==> src/rtl/fetch_decode_unit.sv <==
`default_nettype none
// ============================================================================
// Module   : fetch_decode_unit
// Purpose  : Program counter, instruction register, combinational decode of
//            the latched 16-bit instruction and the memory address mux.
// Revision : 1.0 - initial release
// ============================================================================
module fetch_decode_unit #(
    parameter int                ADDR_W   = 8,
    parameter logic [ADDR_W-1:0] RESET_PC = '0
) (
    input  logic              clk,
    input  logic              reset,
    input  logic [15:0]       data_bus,
    input  logic              PC_L,
    input  logic              PC_I,
    input  logic              IR_L,
    input  logic              mem_addr_sel,
    output logic [ADDR_W-1:0] mem_addr,
    output logic [ADDR_W-1:0] pc,
    output logic [15:0]       ir,
    output logic [4:0]        opcode,
    output logic [2:0]        rd,
    output logic [2:0]        rs1,
    output logic [2:0]        rs2,
    output logic [ADDR_W-1:0] addr_field,
    output logic              is_arithmetic,
    output logic              is_immediate,
    output logic              is_load,
    output logic              is_store,
    output logic              is_jump_unconditional,
    output logic              is_jump_conditional,
    output logic              illegal
);

    localparam logic [4:0] c_OP_NOP   = 5'b00000;
    localparam logic [4:0] c_OP_LOAD  = 5'b00100;
    localparam logic [4:0] c_OP_STORE = 5'b00101;
    localparam logic [4:0] c_OP_ADD   = 5'b01000;
    localparam logic [4:0] c_OP_SUB   = 5'b01001;
    localparam logic [4:0] c_OP_INCR  = 5'b01100;
    localparam logic [4:0] c_OP_DECR  = 5'b01101;
    localparam logic [4:0] c_OP_SHL   = 5'b01110;
    localparam logic [4:0] c_OP_RRC   = 5'b01111;
    localparam logic [4:0] c_OP_JMP   = 5'b10000;
    localparam logic [4:0] c_OP_JNC   = 5'b10100;
    localparam logic [4:0] c_OP_JZ    = 5'b10101;
    localparam logic [4:0] c_OP_JNZ   = 5'b10110;
    localparam logic [4:0] c_OP_JC    = 5'b10111;

    logic [ADDR_W-1:0] r_pc;
    logic [15:0]       r_ir;
    logic [4:0]        w_opcode;
    logic [ADDR_W-1:0] w_addr_field;

    assign w_opcode     = r_ir[15:11];
    assign w_addr_field = r_ir[ADDR_W-1:0];

    // PC_L uses the address field of the IR as it stands before this edge
    always_ff @(posedge clk) begin
        if (reset) begin
            r_pc <= RESET_PC;
        end else if (PC_L) begin
            r_pc <= w_addr_field;
        end else if (PC_I) begin
            r_pc <= r_pc + ADDR_W'(1);
        end
    end

    always_ff @(posedge clk) begin
        if (reset) begin
            r_ir <= 16'h0000;
        end else if (IR_L) begin
            r_ir <= data_bus;
        end
    end

    always_comb begin
        rd                    = 3'd0;
        rs1                   = 3'd0;
        rs2                   = 3'd0;
        is_arithmetic         = 1'b0;
        is_immediate          = 1'b0;
        is_load               = 1'b0;
        is_store              = 1'b0;
        is_jump_unconditional = 1'b0;
        is_jump_conditional   = 1'b0;
        illegal               = 1'b0;
        case (w_opcode)
            c_OP_NOP: ;
            c_OP_ADD, c_OP_SUB: begin
                rd            = r_ir[10:8];
                rs1           = r_ir[7:5];
                rs2           = r_ir[4:2];
                is_arithmetic = 1'b1;
            end
            c_OP_INCR, c_OP_DECR, c_OP_SHL, c_OP_RRC: begin
                rd           = r_ir[10:8];
                is_immediate = 1'b1;
            end
            c_OP_LOAD: begin
                rd      = r_ir[10:8];
                is_load = 1'b1;
            end
            // the store source register travels on the rs2 read port
            c_OP_STORE: begin
                rs2      = r_ir[10:8];
                is_store = 1'b1;
            end
            c_OP_JMP: is_jump_unconditional = 1'b1;
            c_OP_JNC, c_OP_JZ, c_OP_JNZ, c_OP_JC: is_jump_conditional = 1'b1;
            default: illegal = 1'b1;
        endcase
    end

    assign mem_addr   = mem_addr_sel ? w_addr_field : r_pc;
    assign pc         = r_pc;
    assign ir         = r_ir;
    assign opcode     = w_opcode;
    assign addr_field = w_addr_field;

endmodule
`default_nettype wire

==> config.mk <==
export PLATFORM = asap7
export DESIGN_NAME = fetch_decode_unit
export DESIGN_NICKNAME = d
export VERILOG_FILES = /design/src/rtl/fetch_decode_unit.sv
export SDC_FILE = /design/constraint.sdc
export NUM_CORES = 1
export LEC_CHECK = 0
export BUFFER_PORTS_ARGS = -buffer_cell BUFx2_ASAP7_75t_R
export CORE_MARGIN = 1.2
export CORE_UTILIZATION = 42
export CORNER = BC
export CTS_CLUSTER_SIZE = 28
export DETAILED_ROUTE_END_ITERATION = 10
export PLACE_DENSITY = 0.85
export SLEW_MARGIN = 15
export SYNTH_ARGS = -nofsm -noshare
export SYNTH_HDL_FRONTEND = slang
export SYNTH_SLANG_ARGS = --single-unit
==> constraint.sdc <==
# times in ps, capacitances in fF
create_clock -name clk -period 186 [get_ports clk]
set_input_delay 55.8 -clock clk [delete_from_list [all_inputs] [get_ports clk]]
set_output_delay 55.8 -clock clk [all_outputs]
set_load 5 [all_outputs]
# ---- Word level (Yosys, flattened, before mapping)
# Index checks and enable logic that the tools add are counted.
dict set report totals {
  word_cells 36
  output_inout_bits 61
  ff_bits 24
}
dict set report classes {
  n_reduce_logical 7
  addsub 1
  n_eq_ne 13
  mux 13
}
# op n
set ops {}
lappend ops {{$eq 5x4->1 const B} 6}
lappend ops {{$eq 5x5->1 const B} 5}
lappend ops {{$mux 8} 3}
lappend ops {{$reduce_or 14->1} 1}
lappend ops {{$eq 5x3->1 const B} 2}
lappend ops {{$add 8x1->8 const B} 1}
lappend ops {{$reduce_or 4->1} 2}
lappend ops {{$mux 1} 7}
lappend ops {{$reduce_or 7->1} 1}
lappend ops {{$mux 3} 2}
lappend ops {{$pmux 3 s2} 1}
lappend ops {{$logic_not 5->1} 1}
lappend ops {{$reduce_bool 2->1} 1}
lappend ops {{$reduce_or 2->1} 1}

# ---- Depth between registers and ports, before layout
# Gate-level depths: netlist of the first run.
dict set report logic_depth {
  depth_word 3
  depth_mapped 5
}

# ---- Least setup slack after synthesis of the first run
# OpenSTA, ideal clock, no wires.
dict set report synth_path {
  path_kind {reg2out}
  from {register r_ir[15], in the netlist ir[15]}
  to {output rs2[0]}
  n_path_buf 0
  t_arrival_ps 159.8
  stages_incl_launch_ff 5
  setup_slack_ps -29.6
  required_ps 130.2
  cell_sequence {DFFHQNx1 -> INVx3 -> OR4x1 -> INVx2 -> AO22x1}
}
dict set report synth_between {
  elab_chain_len 3
}
# item line_no
set synth_lines {}
lappend synth_lines {{start, declared} 52} ;# logic [15:0] r_ir;
lappend synth_lines {{start signal, assigned} 74} ;# r_ir <= data_bus;
lappend synth_lines {{$eq 5x4->1} 89} ;# case (w_opcode)
lappend synth_lines {{$reduce_or 2->1} 89}
lappend synth_lines {{$pmux 3 s2 (*)} 89}
lappend synth_lines {{end, declared} 25} ;# output logic [2:0] rs2,
# Every way passes the cells marked *; elsewhere a longest branch is shown, timed or not.

# ---- Final worst setup path of the first run
dict set report layout_path {
  from {register r_ir[13], in the netlist ir[13]}
  to {output rs2[0]}
}
# The elaborated chain is that of the path after synthesis.

==> metrics.yaml, run 1 <==
critical_path:
  cpPeakStageDelay_ps: 51
  start_kind: "flip-flop"
  critPathKind: "reg -> out"
  path_delay_family: "flip-flops"
  ff2ff_path_depth: 6
  worstPathCellList: "INVx3, OR4x1, INVx2, AO22x2, BUFx6f"
  endpoint_kind: "output pin"
  reg2reg_from: "pc[2]"
  path_max_fanout: 4
  critical_path_required_ps: 130
  crit_start: "ir[13]"
  cp_slowest_cell: "DFFHQNx1"
  endpoint: "rs2[0]"
  rrSetupSlack_ps: 19
  path_buf_inv: 3
  r2r-end: "pc[7]"
  crit_cells: 5
  cp.arrival_ps: 176
global_routing:
  use_m2_pct: 15.13
  busiest_layer: "M3"
  grt_use_total_pct: 7.838
  gr-usage-m3_pct: 15.89
  grt_pass1_vias: 2054
  grt_max_degree: 33
  grt_overflow: 0
  grt_pass1_wl_um: 934
  grt_util_m4_pct: 4.505
route:
  drtIter0Drc: 47
  post_drt_via_cell_ratio: 6.079
  wl_m2_um: 210
  drc: 0
  dr_wl_m4_um: 82
  antenna_left: 0
  vias: 2146
  dr.pass1.iters: 2
  wire_per_inst_um: 1.776
  routed_wl_um: 627
  wl_m3_um: 299
yosys:
  async_flop_share_pct: 0
  synth.distinct_cells: 29
  synthFlopType: "DFFHQNx1"
  ys_warn_count: 1
  ys_ff_latch: 24
  synthesis.area_um2: 22.03
  synth_nets: 222
  syn_inst: 200
  seq_area_frac_synth_pct: 31.77
  syn_avg_cell_area_um2: 0.1102
place:
  gp_congestion: 0.5164
  numPortBuffers: 82
  pre_cts_ws_ps: -8.333
  dp_hpwl_um: 445.2
hold_path:
  hp-class: "in -> reg"
  hp-start: "reset"
floorplan:
  rows: 26
  die_w_um: 9.642
  ios: 83
  die_y_um: 9.642
  start_util_pct: 43.69
  die_area_um2: 92.97
  core-area_um2: 50.42
timing:
  final-hold-violation-count: 0
  finClkSkew_ps: 2.926
  setup_violations: 25
  finalHoldWorstSlack_ps: 27.92
  slew_viol_final: 0
  rsz0062_at_grt: "yes"
  worst_slack_ps: -45.85
  min_period_over_period_pct: 124.7
  worstMarginPinSlew_ps: 54.97
  setup_tns_ps: -717.1
  final.min_clock_period_ps: 231.9
  max_slew_margin_pct: 82.82
  max_freq_ghz: 4.313
clocking:
  cts.path.max_buffers: 2
  root_buffer: "BUFx2"
  cts-hold-fix-buffers: 0
  cts_buffers: 3
  htree_levels: 1
  cts.reportedPaths.clkPinSlew_ps: 32
  tritoncts_num_sinks: 24
  cts_tree: "done"
  clk_latency_ps: 37
finish:
  drive_gt1_share_pct: 61.79
  nets: 324
  syn_to_final_growth_pct: 56.65
  antenna_cells: 0
power_and_ir_drop:
  p_leak_nw: 24.24
  power.density_nw_per_um2: 15870
  irDropWorstVdd_mv: 3.831
outcome:
  status: "finished with violations"
  violations: "setup timing"
job:
  max-cap-violations: 0
[state kept, by name (all words and copies together) (netlist names)]
name  cells
pc        8
ir       16
[stage by stage]
step	instances	total power [W]	cell area, um^2	utilization [%]
3_5_place_dp	327	0.0004204	29.54	58.59
5_1_grt	353	0.0005627	34.51	68.45
3_3_place_gp	327	0.0004188	29.54	58.59
4_1_cts	343	0.0005275	32.67	64.81
6_report	353	0.0005475	34.51	68.45
2_1_floorplan	200	0.0003634	22.22	-
[worst min-delay path by stage]
stage	end	slack (ps)	cells after the start
floorplan	pc[1]	51	1
global placement	pc[7]	55	3
detailed placement	pc[7]	56	3
CTS	pc[1]	26	2
global route	pc[4]	27	2
finish	pc[1]	28	2
[routing by layer]
| layer | vias up | part of all wire [%] |
|---|---|---|
| M7 | - | 0 |
| M6 | 0 | 0 |
| M5 | 0 | 5.4 |
| M4 | 45 | 13 |
| M3 | 145 | 48 |
| M2 | 1117 | 33 |
| M1 | 839 | - |
[cell type report]
class | instances | area (um^2)
clock buffers | 3 | 0.2187
clock inverters | 1 | 0.07290
fillers | 256 | 15.91
inverters | 47 | 2.304
multi-input cells | 107 | 11.69
flip-flops and latches | 24 | 7.028
well taps | 52 | 1.516
repair buffers | 119 | 11.68
[synth_stat cells (2+ instances only)]
cell type	number	area share [%]
NOR2x1	4	1.6
OR3x1	6	2.4
AOI21x1	3	1.6
AO22x1	4	2.4
INVx3	2	0.66
AND5x1	4	2.1
AND3x1	9	3.6
INVx2	4	1.1
OA21x2	10	4.6
BUFx2	21	6.9
AO21x1	4	1.6
XNOR2x2	3	2.2
INVx1	41	8.1
NAND2x1	27	11
OR2x2	3	1.2
AND2x2	3	1.2
OR5x1	2	1.1
DFFHQNx1	24	32
OA211x2	16	8.5
[power breakdown]
group	leakage, nW	switching (W)	internal (W)	total, W
clock network	0.179	0.0000624	0.0000253	0.0000877
registers	3.95	0.0000101	0.000207	0.000217
logic	20.1	0.000126	0.000117	0.000243
[worst register-to-register path, stage delays in order, from the launching register on]
cell and delay (ps):
DFFHQNx1 45, BUFx3 17, BUFx3 14, OR2x2 18, OR5x1 36, XNOR2x1 16
AO32x1 21
[cell families after synthesis]
| logic type | synth area share (%) |
|---|---|
| simple gates | 26.54 |
| flops | 31.77 |
| compound gates | 21.51 |
| xor+xnor | 2.978 |
| buf+inv | 17.21 |
[placed cells by master (no fill, tap or decap), types with 3 or more instances in the layout]
cell,synthesis,final
AND2x2,3,3
AND3x1,9,6
AND3x2,0,3
AND5x2,1,3
AO21x1,4,4
AO22x2,0,4
AOI21x1,3,3
BUFx2,21,50
BUFx3,1,38
BUFx6f,0,33
DFFHQNx1,24,22
INVx1,41,34
INVx2,4,10
INVx3,2,3
NAND2x1,27,27
NOR2x1,4,4
OA211x2,16,16
OA21x2,10,10
OR2x2,3,3
OR3x1,6,6
XNOR2x2,3,3
[timing repair]
action                     CTS  global route
gates resized for setup     69            33
setup buffers               13            10
pin swaps                    8            13
setup endpoints to repair   34            45
gates cloned                 0             0
(Power assumes the default switching activity.)
==> run 2: changes to the inputs <==
- GPL_TIMING_DRIVEN: unset -> 0
==> metrics.yaml, run 2 (synthesis results as in run 1) <==
timing:
  setup_violations: 25  # unchanged
  min_period_over_period_pct: 131.0  # +6.4 points
  finClkSkew_ps: 0.9760  # -1.950 ps
  max_slew_margin_pct: 87.04  # +4.2 points
  final-hold-violation-count: 0  # unchanged
  max_freq_ghz: 4.104  # -4.9%
  rsz0062_at_grt: "yes"
  worstMarginPinSlew_ps: 41.48  # -13.50 ps
  slew_viol_final: 0  # unchanged
  final.min_clock_period_ps: 243.7  # +11.83 ps
  finalHoldWorstSlack_ps: 29.26  # +1.338 ps
  worst_slack_ps: -57.68  # -11.83 ps
power_and_ir_drop:
  power.share.combinational_pct: 47.1  # +2.8 points
  seqPwrFrac_pct: 37.4  # -2.2 points
  power.total_w: 0.0005811  # +6.1%
  clkPwrFrac_pct: 15.5  # -0.5 points
  p_sw_w: 0.0002088  # +5.2%
  irDropWorstVdd_mv: 4.880  # +27%
  p_leak_nw: 26.64  # +9.9%
  intPower_w: 0.0003722  # +6.7%
  power.density_nw_per_um2: 15600  # -1.7%
  swShare_pct: 35.94  # -0.32 points
place:
  dp_cells: 333  # +1.8%
  gp_congestion: 0.5194  # +0.58%
  numPortBuffers: 81  # -1.2%
  place_area_um2: 29.64  # +0.35%
  dp_hpwl_um: 467.6  # +5.0%
critical_path:
  endpoint_kind: "output pin"
  critPathKind: "reg -> out"
  reg2reg_from: "pc[4]"
  start_kind: "flip-flop"
  cp.arrival_ps: 188  # +12 ps
  path_max_fanout: 4  # unchanged
  critical_path_required_ps: 130  # about the same
  crit_start: "ir[13]"
global_routing:
  grt_pass1_vias: 2227  # +8.4%
  grt_pass1_wl_um: 1061  # +14%
  grt_use_total_pct: 9.128  # +1.3 points
  grt_max_degree: 14  # -58%
  grt_overflow: 0  # unchanged
clocking:
  cts_tree: "done"
  tritoncts_num_sinks: 24  # unchanged
  root_buffer: "BUFx2"
  cts.reportedPaths.clkPinSlew_ps: 33  # +2 ps
  cts-hold-fix-buffers: 0  # unchanged
  cts_buffers: 3  # unchanged
  clk_latency_ps: 35  # about the same
  htree_levels: 1  # unchanged
  cts.path.max_buffers: 2  # unchanged
floorplan:
  die_w_um: 9.642  # unchanged
  die_y_um: 9.642  # unchanged
  start_util_pct: 43.69  # unchanged
  ios: 83  # unchanged
  die_area_um2: 92.97  # unchanged
  rows: 26  # unchanged
  core-area_um2: 50.42  # unchanged
route:
  drc: 0  # unchanged
  antenna_left: 0  # unchanged
  dr.pass1.iters: 2  # unchanged
  vias: 2381  # +11%
  drtIter0Drc: 28  # -40%
  wire_per_inst_um: 2.056  # +16%
  routed_wl_um: 775  # +24%
  post_drt_via_cell_ratio: 6.316  # +3.9%
finish:
  syn_to_final_growth_pct: 69.10
  multi_input_area_um2: 11.71  # +0.12%
  fillers: 226  # -12%
  largest_reg_flops: 16  # unchanged
  layout_commonest_cell: "BUFx2"
  final_area_um2: 37.25  # +7.9%
  layout_common_cells: "BUFx2, BUFx3, BUFx6f"
  drive_gt1_share_pct: 67.69  # +5.9 points
  final_util_pct: 73.89  # +5.4 points
  layout.cells.non_filler: 377  # +6.8%
  seqCellArea_um2: 7.028  # unchanged
  nets: 348  # +7.4%
  antenna_cells: 0  # unchanged
outcome:
  status: "finished with violations"
  violations: "setup timing"
job:
  max-cap-violations: 0  # unchanged
hold_path:
  hp-class: "in -> reg"
  hp-start: "reset"
==> run 2: repair_timing <==
action                                  4_1_cts  5_1_grt
endpoints found under the setup margin       37       39
cloned                                        1        0
resized for setup                            83       67
setup buffers                                26       17
pin swaps                                    12        9
==> run 2: worst max-delay path, cell delays in order (launching register included) <==
cell	delay, ps
DFFHQNx1	49
BUFx3	19
OR5x1	36
INVx2	11
AO22x2	19
BUFx6f	14
==> run 2: final timing paths <==
check	end	slack, ps	depth (start not counted)
setup / recovery	rs2[0]	-58	5
hold / removal	pc[4]	29	2
setup reg to reg	pc[6]	23	6
hold reg to reg	pc[7]	59	3
==> run 2: final cells by class <==
| cell class | count | area share [%] |
|---|---|---|
| timing repair buffer | 124 | 33.54 |
| tap | 52 | 4.070 |
| multi-input combinational | 107 | 31.43 |
| buffer | 19 | 4.736 |
| inverter | 47 | 6.575 |
| sequential | 24 | 18.86 |
| clock buffer | 4 | 0.7828 |
==> run 2: stage by stage <==
step	setup WS (ps)	setup TNS, ps
finish	-57.68	-842.3
floorplan	-18.08	-54.23
global placement	-25.29	-210.6
detailed placement	-25.99	-222.0
global route	-60.68	-928.4
CTS	-49.22	-637.4
==> run 2: power groups by stage <==
stage	clock network [W]	logic, W	registers (W)
2_1_floorplan	0	0.000138	0.000225
3_3_place_gp	0	0.000191	0.000226
3_5_place_dp	0	0.000193	0.000226
4_1_cts	0.0000880	0.000238	0.000217
5_1_grt	0.0000952	0.000281	0.000218
6_report	0.0000901	0.000273	0.000218
==> run 2: routing by layer <==
layer / track usage (%) / wire, um
M7: 0 / 0
M6: 0 / 0
M5: 2.250 / 52
M4: 5.180 / 109
M3: 20.26 / 390
M2: 16.31 / 222
==> run 3: changes to the inputs <==
--- a/config.mk
+++ b/config.mk
@@ -11,2 +11,3 @@
 export CORNER = BC
+export CTS_BUF_LIST = BUFx8_ASAP7_75t_R
 export CTS_CLUSTER_SIZE = 28
==> constraint.sdc (replaced) <==
# times in ps, capacitances in fF
create_clock -name clk -period 186 [get_ports clk]
set_input_delay 9.3 -clock clk [delete_from_list [all_inputs] [get_ports clk]]
set_output_delay 9.3 -clock clk [all_outputs]
set_load 5 [all_outputs]
==> metrics.yaml, run 3 (synthesis results as in run 1) <==
critical_path:
  endpoint_kind: "output pin"
  path_max_fanout: 5  # +1
  rrSetupSlack_ps: 32  # +9 ps
  start_kind: "flip-flop"
  critical_path_required_ps: 177  # +47 ps
  r2r-end: "pc[7]"
  crit_start: "ir[14]"
  reg2reg_from: "pc[0]"
  critPathKind: "reg -> out"
  ff2ff_path_depth: 4  # -2
  cp.arrival_ps: 178  # -10 ps
floorplan:
  die_area_um2: 92.97  # unchanged
  die_w_um: 9.642  # unchanged
  rows: 26  # unchanged
  core-area_um2: 50.42  # unchanged
  ios: 83  # unchanged
  start_util_pct: 43.69  # unchanged
  die_y_um: 9.642  # unchanged
timing:
  worst_slack_ps: -1.467  # +56.22 ps
  finalHoldWorstSlack_ps: 6.203  # -23.06 ps
  setup_violations: 2  # -92%
  rsz0062_at_grt: "yes"
  worstMarginPinSlew_ps: 42.72  # +1.244 ps
  slew_viol_final: 0  # unchanged
  finClkSkew_ps: 1.640  # +0.6644 ps
  max_freq_ghz: 5.334  # +30%
  max_slew_margin_pct: 86.65  # -0.39 points
  final.min_clock_period_ps: 187.5  # -56.22 ps
  min_period_over_period_pct: 100.8  # -30 points
  final-hold-violation-count: 0  # unchanged
hold_path:
  worst_hold_path.num_cells: 4  # +2
  min_to: "ir[12]"
  hp-start: "data_bus[12]"
  hp-class: "in -> reg"
power_and_ir_drop:
  p_leak_nw: 20.08  # -25%
  power.density_nw_per_um2: 18480  # +18%
  power.total_w: 0.0005877  # +1.1%
  irDropWorstVdd_mv: 4.841  # -0.80%
global_routing:
  grt_overflow: 0  # unchanged
  grt_pass1_vias: 1931  # -13%
  grt_max_degree: 14  # unchanged
  grt_pass1_wl_um: 849  # -20%
  grt_use_total_pct: 7.393  # -1.7 points
finish:
  final_area_um2: 31.80  # -15%
  final_util_pct: 63.07  # -11 points
  largest_reg_flops: 16  # unchanged
  seqCellArea_um2: 7.013  # -0.21%
  layout_common_cells: "BUFx2, INVx1, NAND2x1"
  syn_to_final_growth_pct: 44.34
  antenna_cells: 0  # unchanged
  drive_gt1_share_pct: 57.33  # -10 points
  nets: 323  # -7.2%
  multi_input_area_um2: 11.28  # -3.6%
  layout_commonest_cell: "BUFx2"
  fillers: 280  # +24%
route:
  routed_wl_um: 569  # -27%
  post_drt_via_cell_ratio: 5.972  # -5.4%
  drtIter0Drc: 24  # -14%
  wire_per_inst_um: 1.616  # -21%
  wl_m2_um: 191  # -14%
  wl_m3_um: 251  # -36%
  dr_wl_m4_um: 79  # -28%
  drc: 0  # unchanged
  vias: 2102  # -12%
  antenna_left: 0  # unchanged
  dr.pass1.iters: 2  # unchanged
outcome:
  violations: "setup timing"
  status: "finished with violations"
clocking:
  root_buffer: "BUFx8"
  cts_buffers: 3  # unchanged
  cts_tree: "done"
  clk_latency_ps: 35  # about the same
  tritoncts_num_sinks: 24  # unchanged
  htree_levels: 1  # unchanged
  cts.reportedPaths.clkPinSlew_ps: 14  # -20 ps
  cts.path.max_buffers: 2  # unchanged
place:
  gp_congestion: 0.5141  # -1.0%
  place_area_um2: 29.45  # -0.64%
  dp_hpwl_um: 448.1  # -4.2%
  numPortBuffers: 81  # unchanged
job:
  max-cap-violations: 0  # unchanged
==> run 3: worst max path at each step <==
| stage | to | slack, ps |
|---|---|---|
| after floorplan | rs2[0] | 17 |
| after CTS | rs1[2] | 0.8 |
| after detailed placement | rs2[0] | 16 |
| after global placement | rs2[0] | 17 |
| after global routing | rs2[2] | -6 |
| final | rs2[2] | -1 |
==> run 3: where the power goes <==
group	switching [W]	internal (W)	total [W]
sequential	0.0000112	0.000208	0.000219
combinational	0.000116	0.0000904	0.000207
clock	0.0000642	0.0000975	0.000162
total	0.000192	0.000396	0.000588
==> run 3: stage by stage <==
step,TNS [ps],worst slack [ps],cells
after floorplan,0,16.85,200
final,-1.678,-1.467,352
after detailed placement,0,16.19,333
after CTS,0,0.7715,351
after global placement,0,16.98,333
after global routing,-28.35,-6.277,352
==> run 3: worst max-delay path: stages, from the launching register on <==
cell and delay (ps):
DFFHQNx1 36, BUFx3 17, INVx4 7, OR5x1 37, INVx2 10, AO22x1 18
BUFx3 17
==> run 3: what timing repair did <==
action	CTS	global route
setup buffers	11	1
gates resized for setup	8	12
endpoints found under the hold margin	3	0
pin swaps	4	1
gates cloned	0	0
setup endpoints to repair	7	10
hold buffers	3	0
==> run 3: area by class of cell <==
type	instances	share of cell area [%]
Clock buffer	4	2.201
Sequential cell	24	22.05
Inverter	47	6.923
Multi-Input combinational cell	107	35.49
Timing Repair Buffer	96	23.48
Buffer	22	5.089
Tap cell	52	4.768
==> run 3: routing by layer <==
metal	vias up	global-route usage, %	part of all wire (%)
M7	-	0	0
M5	0	4.266	8.1
M3	157	13.74	44
M2	1064	15.03	34
M1	836	-	-
M6	0	0	0
M4	45	3.243	14
